**config.mk**
```make
export PLATFORM = ihp-sg13g2
export DESIGN_NAME = seq_array_multiplier
export DESIGN_NICKNAME = d
export VERILOG_FILES = /design/src/rtl/seq_array_multiplier.sv
export SDC_FILE = /design/constraint.sdc
export NUM_CORES = 1
export LEC_CHECK = 0
export ABC_AREA = 1
export CAP_MARGIN = 20
export CORE_MARGIN = 24
export CORE_UTILIZATION = 44
export CTS_CLUSTER_SIZE = 5
export DETAILED_ROUTE_END_ITERATION = 8
export DONT_BUFFER_PORTS = 1
export GPL_TIMING_DRIVEN = 0
export MAX_ROUTING_LAYER = Metal4
export SLEW_MARGIN = 20
export SYNTH_ARGS = -nofsm -noshare
export SYNTH_HDL_FRONTEND = slang
export SYNTH_SLANG_ARGS = --single-unit
```
**constraint.sdc**
```tcl
create_clock -name clk -period 1.1 [get_ports clk]
set_input_delay 0.165 -clock clk [delete_from_list [all_inputs] [get_ports clk]]
set_output_delay 0.165 -clock clk [all_outputs]
set_load 0.005 [all_outputs]
```
**src/rtl/seq_array_multiplier.sv**
```systemverilog
// Sequential shift-add multiplier, WIDTH cycles/op, valid/ready in and out.
// Optional two's-complement mode when SEQ_MUL_SIGNED_EN is defined.
//
// Ports:
//   clk, rst_n     clock, async active-low reset
//   in_valid       operands a/b/is_signed valid
//   in_ready       high in IDLE, operands accepted
//   a, b           multiplicand, multiplier (WIDTH bits)
//   is_signed      signed request (used only with SEQ_MUL_SIGNED_EN)
//   out_valid      product valid (DONE state)
//   out_ready      downstream accepts product
//   product        2*WIDTH-bit result, held until next completion
//   busy           high in CALC or DONE
module seq_array_multiplier #(
  parameter  int WIDTH = 8,
  localparam int CNT_W = $clog2(WIDTH + 1)
) (
  input  logic               clk,
  input  logic               rst_n,
  input  logic               in_valid,
  output logic               in_ready,
  input  logic [WIDTH-1:0]   a,
  input  logic [WIDTH-1:0]   b,
  input  logic               is_signed,
  output logic               out_valid,
  input  logic               out_ready,
  output logic [2*WIDTH-1:0] product,
  output logic               busy
);

  typedef enum logic [1:0] {
    IDLE,
    CALC,
    DONE
  } state_t;

  state_t state, state_nxt;

  logic [WIDTH-1:0]   mcand;
  logic [2*WIDTH-1:0] acc;
  logic [2*WIDTH-1:0] acc_nxt;
  logic [WIDTH:0]     sum;
  logic [CNT_W-1:0]   cnt;
  logic               last;
  logic [WIDTH-1:0]   a_ld;
  logic [WIDTH-1:0]   b_ld;

  assign last = (cnt == CNT_W'(WIDTH - 1));

`ifdef SEQ_MUL_SIGNED_EN
  logic neg;
  logic neg_ld;
  logic a_neg;
  logic b_neg;

  // Magnitudes; the most negative value maps to 2^(WIDTH-1),
  // which still fits as an unsigned WIDTH-bit number.
  assign a_neg  = is_signed & a[WIDTH-1];
  assign b_neg  = is_signed & b[WIDTH-1];
  assign a_ld   = a_neg ? (~a + 1'b1) : a;
  assign b_ld   = b_neg ? (~b + 1'b1) : b;
  assign neg_ld = a_neg ^ b_neg;
`else
  logic unused_is_signed;

  assign unused_is_signed = is_signed;
  assign a_ld = a;
  assign b_ld = b;
`endif

  // Add into the upper half with a carry bit, then shift the
  // {carry, acc} pair right; the multiplier drains out of the LSBs.
  always_comb begin
    sum = {1'b0, acc[2*WIDTH-1:WIDTH]};
    if (acc[0]) begin
      sum = sum + {1'b0, mcand};
    end
    acc_nxt = {sum, acc[WIDTH-1:1]};
  end

  always_ff @(posedge clk or negedge rst_n) begin
    if (!rst_n) begin
      state <= IDLE;
    end else begin
      state <= state_nxt;
    end
  end

  always_comb begin
    state_nxt = state;
    unique case (state)
      IDLE: if (in_valid) state_nxt = CALC;
      CALC: if (last) state_nxt = DONE;
      DONE: if (out_ready) state_nxt = IDLE;
      default: state_nxt = IDLE;
    endcase
  end

  always_comb begin
    in_ready  = (state == IDLE);
    out_valid = (state == DONE);
    busy      = (state != IDLE);
  end

  always_ff @(posedge clk or negedge rst_n) begin
    if (!rst_n) begin
      mcand   <= '0;
      acc     <= '0;
      cnt     <= '0;
      product <= '0;
`ifdef SEQ_MUL_SIGNED_EN
      neg     <= 1'b0;
`endif
    end else begin
      unique case (state)
        IDLE: begin
          if (in_valid) begin
            mcand <= a_ld;
            acc   <= {{WIDTH{1'b0}}, b_ld};
            cnt   <= '0;
`ifdef SEQ_MUL_SIGNED_EN
            neg   <= neg_ld;
`endif
          end
        end
        CALC: begin
          acc <= acc_nxt;
          cnt <= cnt + CNT_W'(1);
          if (last) begin
`ifdef SEQ_MUL_SIGNED_EN
            product <= neg ? (~acc_nxt + 1'b1) : acc_nxt;
`else
            product <= acc_nxt;
`endif
          end
        end
        default: ;
      endcase
    end
  end

endmodule

```
Yosys cells after proc, flatten, opt, wreduce, memory -nomap -nowiden --
Cells that the tools add are included.
Word-level totals: bits in registers 46, latch bits 0, memory bits (writable) 0, memory bits (read-only) 0, word-level logic and storage cells 29, memories 0
Cells by class: $add $sub $neg 2, multiply operators 0, div/mod/pow operators 0, magnitude comparators 0, equality and inequality tests 6, shift-type cells 0, muxes and demuxes 9, bitwise gates (word level) 0, reduce and logical (&&, ||, !) cells 7
Operator list (number):
- $pmux 16 s2 | 1
- $mux 16 | 1
- $add 8x8->9 | 1
- $mux 9 | 1
- $pmux 4 s2 | 1
- $mux 2 | 3
- $pmux 2 s3 | 1
- $reduce_and 2->1 | 3
- $add 4x1->4 const B | 1
- $eq 4x3->1 const B | 1
- $mux 4 | 1
- $ne 2x2->1 const B | 2
- $reduce_bool 2->1 | 2
- $reduce_and 3->1 | 1
- $eq 2x1->1 const B | 1
- $eq 2x2->1 const B | 1
- $logic_not 2->1 | 1
- $ne 2x1->1 const B | 1

Longest topological paths before layout --
Gate-level depths: netlist of run 1.
word-level depth 3, gate-level depth with buffers 16, gate-level depth less buffers 16

Worst setup path before layout of run 1 --
No wires, ideal clock.
kind flip-flop to flip-flop, start point register acc[8], end point register acc[14], library setup time 118 ps, arrival 1037 ps, data required time 982 ps, slack -55 ps, cell stages (with the launch flop) 17, buffers on the path 0, clock period less this slack 1155 ps, cell sequence dfrbpq_1 -> nand2_2 -> o21ai_1 -> nand2_1 -> nand2_2 -> nand2_2 -> nand2_2 -> nand2_2 -> nand2_2 -> nand2_2 -> nand2_2 -> nand2_2 -> nand2_2 -> nand2_2 -> nand3_1 -> nand3_1 -> nand2_1
Between the ends: cells in the longest elaborated chain, start to end 3
RTL lines:
- from (decl) | line 40 | logic [2*WIDTH-1:0] acc;
- from (signal assigned) | line 119 | acc <= {{WIDTH{1'b0}}, b_ld};
- from (signal assigned) | line 127 | acc <= acc_nxt;
- $add 8x8->9 | line 76 | sum = sum + {1'b0, mcand};
- $mux 9 | line 75 | if (acc[0]) begin
- $pmux 16 s2 | line 115 | unique case (state)
Every way passes these cells. A chain may end at the register's enable or synchronous reset.

Worst setup path in the final report of run 1 --
start point register mcand[0], end point register product[12]
Between the ends: cells in the longest elaborated chain, start to end 2
RTL lines:
- from (decl) | line 39 | logic [WIDTH-1:0] mcand;
- from (signal assigned) | line 118 | mcand <= a_ld;
- $add 8x8->9 | line 76
- $mux 9 | line 75
- to (signal assigned) | line 133 | product <= acc_nxt;
- to (decl) | line 27 | output logic [2*WIDTH-1:0] product,
Every way passes these cells.

==> results.py, run 1 <==
metrics = {
    "status": {
        "outcome": "finished with violations",
        "violations": "negative setup slack",
    },
    "timing": {
        "fmax_mhz": 797,
        "max_slew.worst_pin.slew_ns": 0.156,
        "finClkSkew_ns": 0.00720,
        "setup_slack_ns": -0.155,
        "setup_violations": 10,
        "maxSlewHeadroom": 0.938,
        "min_period_over_period": 1.14,
        "grt_setup_unrepaired": "true",
        "final_critical_path_required_period_ns": 1.26,
        "drv_fanout": 0,
        "hold_violations": 0,
        "drv_slew": 0,
    },
    "cts": {
        "tritoncts": "built",
        "cts_made_buffers": 9,
        "cts_hold_buffers": 0,
        "cts_htree_levels": 3,
        "clockBufferDepth": 2,
        "insertion_delay_to_the_later_sink_of_the_worst_skew_pair_ns": 0.24,
        "clock-sinks": 46,
        "clock-root-buffer": "buf_4",
        "clkTransAtPathRegs_ns": 0.05,
    },
    "critical_path": {
        "critical_path.slowest_cell": "dfrbpq_2",
        "timing.critical_path.from": "mcand[0]",
        "cpPeakStageDelay_ns": 0.20,
        "worstPathMaxFanout": 2,
        "required_ns": 1.22,
        "cp-start-kind": "flop",
        "worstSetupPathType": "flop to flop",
        "worst_path_most_repeated_cell": "nand2_2",
        "worstReg2RegStart": "mcand[0]",
        "worst-r2r-setup-slack_ns": -0.16,
        "worstSetupEndpointType": "flop",
        "critical_path_arrival_ns": 1.37,
        "setup.worst_path.end": "product[12]",
        "cp_cell_sequence": "nand2_2 -> o21ai_1 -> nand2_1 -> nand2_2 -> nand2_2 -> nand2_2 -> nand2_2 -> nand2_2 -> buf_1 -> buf_2 -> xnor2_1 -> nand2_1 -> o21ai_1 -> o21ai_1",
        "ff2ff_path_depth": 14,
        "r2r-end": "product[12]",
    },
    "synthesis": {
        "synth-seq-cells": 46,
        "post_synth_num_cell_types": 18,
        "syn_area_per_cell_um2": 16.6,
        "synth_nets": 261,
        "ys.warnings.count": 1,
        "ys_seq_area_frac": 0.565,
        "synth_top_area_frac": 0.565,
        "synth_top_area_cell": "dfrbpq_1",
        "synth_cells": 240,
        "yosys-top-cells-area": "dfrbpq_1 56%, o21ai_1 9.8%, nand2_1 9.5%",
        "syn_area_um2": 3990,
    },
    "drt": {
        "drt_iter0_markers": 121,
        "wirelength_um": 7380,
        "vias_per_cell": 5.72,
        "detailroute.via_count": 1665,
        "drt_drc_violations_left": 0,
        "first_pass_iters": 4,
        "ant_nets": 0,
        "wl_metal4_um": 119,
        "detail_route.wl_per_cell_um": 25.4,
        "metal3_wire_length_um": 3010,
        "metal2Wirelength_um": 4260,
    },
    "die": {
        "die_width_um": 143,
        "die_y_um": 143,
        "boundaryPins": 40,
        "num_rows": 24,
        "core_area_um2": 8620,
        "well_tap_cells": 0,
        "initial_utilization": 0.463,
        "die_area_um2": 20500,
    },
    "power": {
        "power.leakage_nw": 274,
        "power.ir.vdd_worst_mv": 9.37,
        "power_density_over_the_cells_nw_per_um2": 1480,
    },
    "global_routing": {
        "grt_start_max_net_pins": 47,
        "grt.overflow.total": 0,
        "grt_antenna_before_repair": 0,
        "grt_first_pass_wirelength_um": 11100,
        "global_route.usage.total": 0.0707,
        "number_of_global_route_vias_before_repair": 1694,
    },
    "placed_design": {
        "place.gp.congestion": 0.541,
        "portBuffers": 0,
        "numPlacedInstances": 250,
        "dp_slack_ns": -0.199,
        "hpwl_um": 5150,
    },
    "flow_run": {
        "cap_viol_max_count": 0,
    },
    "finish": {
        "count_of_inserted_antenna_diode_cells": 0,
        "layout-drive-gt1-share": 0.172,
        "syn2layout_area_growth_pct": 14.0,
        "finish.cell_count_without_fillers": 291,
        "num-nets-final": 307,
    },
    "worst_hold_path": {
        "hold_path.class": "input port to async pin",
    },
}
## layout make-up
class	count	area, um2
fill	503	4080
sequential	46	2260
multi-input combinational	162	1550
timing repair buffer	35	323
clock buffer	14	167
inverter	24	134
buffer	8	94.3
clock inverter	2	10.9
## critical path: cells and delay by family (launching register included)
kind / cells / cell delay [ns]
and+or+nand+nor: 8 / 0.45
buffers and inverters: 2 / 0.14
xor gates and xnor gates: 1 / 0.08
DFF: 1 / 0.20
AOI/OAI and AO/OA: 3 / 0.28
## timing repair
action,4_1_cts,5_1_grt
cloned,0,0
pin swaps,5,7
resized for setup,8,25
setup endpoints to repair,34,42
setup buffers,11,14
## logic make-up (layout without fill, tap and decap cells)
| family | count (synthesis) | count (layout) | share of synthesized area |
|---|---|---|---|
| DFF | 46 | 46 | 0.565 |
| xor gates and xnor gates | 12 | 12 | 0.0437 |
| and+or+nand+nor | 89 | 89 | 0.181 |
| buffers and inverters | 32 | 83 | 0.0518 |
| muxes | 9 | 9 | 0.0409 |
| AOI/OAI and AO/OA | 52 | 52 | 0.118 |
## cells in the final DEF (no fill, tap or decap), drive strengths merged
master	n
nand2	63
buf	57
dfrbpq	46
o21ai	43
inv	26
nor2	11
mux2	9
a21oi	9
xor2	8
nor2b	7
nand3	4
xnor2	4
nand2b	2
nor3	2
## worst min-delay path by stage
stage	start	to	cells past startpoint
CTS	rst_n	acc[4]	0
floorplan	rst_n	acc[0]	0
detailed placement	cnt[2]	cnt[2]	2
finish	rst_n	product[3]	0
global placement	cnt[2]	cnt[2]	2
global route	rst_n	cnt[2]	0
## state kept, by name (all words and copies together), names as in the netlist
signal / count
acc: 16
product: 16
mcand: 8
cnt: 4
state: 2
## through the flow
step	power [W]	hold WS, ns	cell area (um2)	setup TNS [ns]	util
floorplan	0.00513	0.262	3990	-0.0959	-
global placement	0.00553	0.287	3990	-1.84	0.463
detailed placement	0.00566	0.294	4070	-3.98	0.472
CTS	0.00653	0.0424	4350	-2.24	0.504
global route	0.00719	0.0125	4550	-2.64	0.527
finish	0.00673	0.0270	4550	-1.12	0.527
## per-layer routing
metal   up-vias  track usage  part of all wire
Metal4        0            0             0.016
Metal5        -            -                 0
Metal1      907            -                 -
Metal3       20       0.0778              0.41
Metal2      738        0.132              0.58
## cells in the mapped netlist, drive strengths merged
master	number
nand3	4
inv	24
nor3	2
dfrbpq	46
nor2	11
nand2	63
a21oi	9
xnor2	4
mux2	9
xor2	8
nor2b	7
o21ai	43
nand2b	2
buf	8
## power by group
group	total, W	internal [W]	switching (W)
sequential	0.00367	0.00334	0.000333
clock	0.000755	0.000357	0.000397
combinational	0.00230	0.00107	0.00123
Power figures use the tool's default switching activity.
==> inputs of run 2 (changes only) <==
--- a/config.mk
+++ b/config.mk
@@ -14,6 +14,7 @@
 export DONT_BUFFER_PORTS = 1
 export GPL_TIMING_DRIVEN = 0
 export MAX_ROUTING_LAYER = Metal4
+export RECOVER_POWER = 25
 export SLEW_MARGIN = 20
 export SYNTH_ARGS = -nofsm -noshare
 export SYNTH_HDL_FRONTEND = slang
==> constraint.sdc (replaced) <==
create_clock -name clk -period 1.15 [get_ports clk]
set_input_delay 0.1725 -clock clk [delete_from_list [all_inputs] [get_ports clk]]
set_output_delay 0.1725 -clock clk [all_outputs]
set_load 0.005 [all_outputs]
==> results.py, run 2 (synthesis gave the netlist of run 1 again) <==
metrics = {
    "critical_path": {
        "critical_path_arrival_ns": 1.34,
        "critPathTopFamily": "simple AND/OR/NAND/NOR gates",
        "worstSetupEndpointType": "flop",
        "cp-start-kind": "flop",
        "worst_path_most_repeated_cell": "nand2_2",
        "worstSetupPathType": "flop to flop",
        "ff2ff_path_depth": 16,
        "r2r-end": "acc[14]",
        "required_ns": 1.27,
        "wp_buf_inv": 0,
        "cpPeakStageDelay_ns": 0.20,
        "critical_path.slowest_cell": "dfrbpq_2",
        "worstReg2RegStart": "acc[9]",
        "worstPathMaxFanout": 3,
        "worst-r2r-setup-slack_ns": -0.07,
        "cp.depth": 16,
        "cp_cell_sequence": "nor2_2 -> o21ai_1 -> nand2_1 -> nand2_2 -> nand2_2 -> nand2_2 -> nand2_2 -> nand2_2 -> nand2_2 -> nand2_2 -> nand2_2 -> nand2_2 -> nand2_2 -> nand3_1 -> nand3_1 -> nand2_1",
    },
    "finish": {
        "final_common_cell": "nand2_1",
        "num-nets-final": 302,
        "reg_top3": "acc x16, product x16, mcand x8",
        "syn2layout_area_growth_pct": 11.0,
        "layout-drive-gt1-share": 0.157,
        "layout_common_cells": "51 x nand2_1, 43 x o21ai_1, 42 x dfrbpq_1",
        "count_of_inserted_antenna_diode_cells": 0,
        "finish.cell_count_without_fillers": 281,
        "number_of_fill_cells_in_the_layout": 496,
    },
    "timing": {
        "setup_violations": 10,
        "setup_slack_ns": -0.0715,
        "fmax_mhz": 819,
        "final_critical_path_required_period_ns": 1.22,
        "grt_setup_unrepaired": "true",
        "drv_fanout": 0,
        "max_slew.worst_pin.slew_ns": 0.196,
        "fin_setup_tns_ns": -0.430,
        "timing.hold.ws_ns": 0.0422,
        "hold_violations": 0,
        "drv_slew": 0,
        "finClkSkew_ns": 0.00610,
        "maxSlewHeadroom": 0.922,
        "min_period_over_period": 1.06,
    },
    "cts": {
        "cts_made_buffers": 9,
        "insertion_delay_to_the_later_sink_of_the_worst_skew_pair_ns": 0.23,
        "clock-root-buffer": "buf_4",
        "clkTransAtPathRegs_ns": 0.05,
        "cts_hold_buffers": 0,
        "clockBufferDepth": 2,
        "clock-sinks": 46,
        "tritoncts": "built",
        "cts_htree_levels": 3,
    },
    "drt": {
        "wirelength_um": 7230,
        "vias_per_cell": 5.88,
        "first_pass_iters": 6,
        "ant_nets": 0,
        "metal3_wire_length_um": 2790,
        "drt_drc_violations_left": 0,
        "detailroute.via_count": 1652,
        "wl_metal4_um": 241,
        "detail_route.wl_per_cell_um": 25.7,
        "metal2Wirelength_um": 4200,
        "drt_iter0_markers": 128,
    },
    "die": {
        "die_width_um": 143,
        "well_tap_cells": 0,
        "boundaryPins": 40,
        "initial_utilization": 0.463,
        "die_area_um2": 20500,
        "num_rows": 24,
        "core_area_um2": 8620,
        "die_y_um": 143,
    },
    "power": {
        "report.power.total_w": 0.00627,
        "power_density_over_the_cells_nw_per_um2": 1420,
        "power.ir.vdd_worst_mv": 12.5,
        "power.leakage_nw": 283,
    },
    "status": {
        "violations": "negative setup slack",
        "outcome": "finished with violations",
    },
    "placed_design": {
        "place.gp.congestion": 0.541,
        "portBuffers": 0,
        "dp_slack_ns": -0.150,
        "numPlacedInstances": 250,
        "hpwl_um": 5140,
    },
    "global_routing": {
        "grt_first_pass_wirelength_um": 10900,
        "number_of_global_route_vias_before_repair": 1705,
        "grt.overflow.total": 0,
        "grt_start_max_net_pins": 47,
        "global_route.usage.total": 0.0688,
        "grt_antenna_before_repair": 0,
    },
    "flow_run": {
        "cap_viol_max_count": 0,
    },
    "worst_hold_path": {
        "hold_path.class": "input port to async pin",
    },
}
==> run 2: changes by cell type in the layout (fill, tap and decap cells not counted), moves of 2 or more <==
cell,delta
dfrbpq_1,+2
buf_1,-8
dfrbpq_2,-2
buf_8,-2
==> run 2: worst max path at each step <==
stage / startpoint / end / slack [ns]
floorplan: acc[8] / acc[14] / 0.003
global placement: acc[8] / acc[14] / -0.12
detailed placement: state[1] / cnt[3] / -0.15
CTS: mcand[0] / acc[14] / -0.07
global route: acc[8] / acc[14] / -0.20
finish: acc[9] / acc[14] / -0.07
==> run 2: layer usage <==
layer,GRT usage,share of wire,vias up
Metal2,0.136,0.58,732
Metal5,-,0,-
Metal4,0,0.033,0
Metal3,0.0697,0.39,32
Metal1,-,-,888
==> run 2: timing repair <==
| item | CTS | global route |
|---|---|---|
| pin swaps | 5 | 5 |
| endpoints found under the setup margin | 29 | 37 |
| hold endpoints to repair | 0 | 0 |
| setup buffers | 12 | 8 |
| gates resized for setup | 10 | 16 |
==> run 2: cell type report <==
class                           instances  area, um2  share of cell area
Clock buffer                            9        131              0.0295
Clock inverter                          2       10.9             0.00246
Sequential cell                        46       2260               0.510
Buffer                                  8       79.8              0.0180
Multi-Input combinational cell        162       1550               0.349
Inverter                               24        138              0.0311
Timing Repair Buffer                   30        263              0.0594
==> run 2: report_power, final <==
| group | internal, W | switching, W |
|---|---|---|
| logic | 0.000954 | 0.00118 |
| clock network | 0.000293 | 0.000341 |
| registers | 0.00319 | 0.000321 |
| total | 0.00443 | 0.00184 |
==> run 2: metrics by stage <==
stage           util  area, um2
2_1_floorplan      -       3990
6_report       0.514       4430
3_3_place_gp   0.463       3990
3_5_place_dp   0.471       4060
4_1_cts        0.501       4320
5_1_grt        0.514       4430
==> run 2: worst reg2reg max path, delay by kind of cell, from the launching register on <==
family,cells,stage delay [ns]
AO/OA/AOI/OAI,1,0.13
flip-flops,1,0.20
AND/OR/NAND/NOR,15,0.79
==> inputs of run 3 (changes only) <==
--- a/config.mk
+++ b/config.mk
@@ -8,13 +8,13 @@
 export ABC_AREA = 1
 export CAP_MARGIN = 20
 export CORE_MARGIN = 24
-export CORE_UTILIZATION = 44
+export CORE_UTILIZATION = 55
 export CTS_CLUSTER_SIZE = 5
 export DETAILED_ROUTE_END_ITERATION = 8
 export DONT_BUFFER_PORTS = 1
 export GPL_TIMING_DRIVEN = 0
 export MAX_ROUTING_LAYER = Metal4
-export RECOVER_POWER = 25
+export PLACE_DENSITY = 0.77
 export SLEW_MARGIN = 20
 export SYNTH_ARGS = -nofsm -noshare
 export SYNTH_HDL_FRONTEND = slang
==> results.py, run 3 (synthesis gave the netlist of run 1 again) <==
metrics = {
    "power": {
        "power.leakage_nw": 174,
        "power.ir.vdd_worst_mv": 15.4,
        "power_density_over_the_cells_nw_per_um2": 1430,
    },
    "die": {
        "boundaryPins": 40,
        "die_area_um2": 17700,
        "die_y_um": 133,
        "initial_utilization": 0.592,
        "die_width_um": 133,
        "num_rows": 21,
        "well_tap_cells": 0,
        "core_area_um2": 6740,
    },
    "placed_design": {
        "hpwl_um": 5250,
        "numPlacedInstances": 250,
        "portBuffers": 0,
        "dp_slack_ns": -0.204,
        "place.gp.congestion": 0.596,
    },
    "finish": {
        "num-nets-final": 297,
        "finish.cell_count_without_fillers": 276,
        "layout_common_cells": "51 x nand2_1, 43 x o21ai_1, 42 x dfrbpq_1",
        "syn2layout_area_growth_pct": 10.4,
        "reg_top3": "acc x16, product x16, mcand x8",
        "final_common_cell": "nand2_1",
        "layout-drive-gt1-share": 0.163,
        "count_of_inserted_antenna_diode_cells": 0,
        "utilization": 0.653,
    },
    "timing": {
        "final_critical_path_required_period_ns": 1.33,
        "grt_setup_unrepaired": "true",
        "setup_slack_ns": -0.182,
        "max_slew.worst_pin.slew_ns": 0.180,
        "finClkSkew_ns": 0.00274,
        "fmax_mhz": 751,
        "drv_fanout": 0,
        "drv_slew": 0,
        "hold_violations": 0,
        "fin_setup_tns_ns": -1.16,
        "setup_violations": 8,
        "min_period_over_period": 1.16,
        "maxSlewHeadroom": 0.928,
    },
    "critical_path": {
        "cp-start-kind": "flop",
        "critical_path_arrival_ns": 1.43,
        "worstPathMaxFanout": 3,
        "worstSetupEndpointType": "flop",
        "r2r-end": "acc[15]",
        "ff2ff_path_depth": 15,
        "required_ns": 1.25,
        "worst-r2r-setup-slack_ns": -0.18,
        "worstReg2RegStart": "mcand[1]",
        "worstSetupPathType": "flop to flop",
    },
    "status": {
        "violations": "negative setup slack",
        "outcome": "finished with violations",
    },
    "global_routing": {
        "grt_first_pass_wirelength_um": 11400,
        "global_route.usage.total": 0.0822,
        "number_of_global_route_vias_before_repair": 1705,
        "grt_antenna_before_repair": 0,
        "grt_start_max_net_pins": 47,
        "grt.overflow.total": 0,
    },
    "cts": {
        "tritoncts": "built",
        "cts_htree_levels": 3,
        "clockBufferDepth": 2,
        "cts_hold_buffers": 0,
        "cts_made_buffers": 9,
        "clock-sinks": 46,
        "clkTransAtPathRegs_ns": 0.04,
        "insertion_delay_to_the_later_sink_of_the_worst_skew_pair_ns": 0.23,
        "clock-root-buffer": "buf_4",
    },
    "flow_run": {
        "cap_viol_max_count": 0,
    },
    "drt": {
        "drt_drc_violations_left": 0,
        "wirelength_um": 7330,
        "vias_per_cell": 6.03,
        "detail_route.wl_per_cell_um": 26.6,
        "drt_iter0_markers": 120,
        "ant_nets": 0,
        "detailroute.via_count": 1663,
        "first_pass_iters": 4,
    },
    "worst_hold_path": {
        "hold_path.class": "input port to async pin",
    },
}
run 3: cell type report:
class / instances / area [um2]
Timing Repair Buffer: 25 / 234
Clock buffer: 9 / 131
Inverter: 24 / 136
Multi-Input combinational cell: 162 / 1550
Clock inverter: 2 / 10.9
Fill cell: 319 / 2340
Sequential cell: 46 / 2260
Buffer: 8 / 78.0
run 3: worst max path at each step:
stage / startpoint / depth (start not counted) / end / slack [ns]
4_1_cts: mcand[0] / 16 / acc[14] / -0.15
3_3_place_gp: acc[8] / 16 / acc[14] / -0.11
5_1_grt: mcand[1] / 15 / acc[15] / -0.27
3_5_place_dp: acc[8] / 16 / acc[14] / -0.20
6_report: mcand[1] / 15 / acc[15] / -0.18
2_1_floorplan: acc[8] / 16 / acc[14] / 0.003
run 3: repair_timing:
item	in CTS	in global routing
pin swaps	4	7
setup endpoints to repair	29	38
setup buffers	13	6
resized for setup	8	20
run 3: critical path: stages, from the launching register on:
cell	delay, ns
dfrbpq_2	0.20
nor2_2	0.08
o21ai_1	0.12
nand2_1	0.07
nand2_2	0.06
nand2_2	0.04
nand2_2	0.06
nand2_2	0.04
nand2_2	0.05
nand2_2	0.04
nand2_2	0.06
nand2_2	0.04
nand2_2	0.06
buf_1	0.07
o21ai_1	0.14
o21ai_1	0.09
run 3: report_power, final:
group          switching [W]  internal (W)
combinational        0.00121      0.000949
sequential          0.000317       0.00319
clock               0.000332      0.000293
run 3: metal layers:
metal | vias up | global-route usage | wire (um)
Metal5 | - | - | 0
Metal4 | 0 | 0 | 249
Metal3 | 35 | 0.0831 | 2910
Metal2 | 742 | 0.163 | 4170
Metal1 | 886 | - | -
run 3: through the flow:
stage                     total power [W]  hold WS, ns  instance area, um2
final                             0.00629       0.0447                4410
after global routing              0.00670       0.0270                4410
after CTS                         0.00617       0.0568                4320
after detailed placement          0.00542        0.289                4060
after global placement            0.00526        0.286                3990
after floorplan                   0.00490        0.270                3990
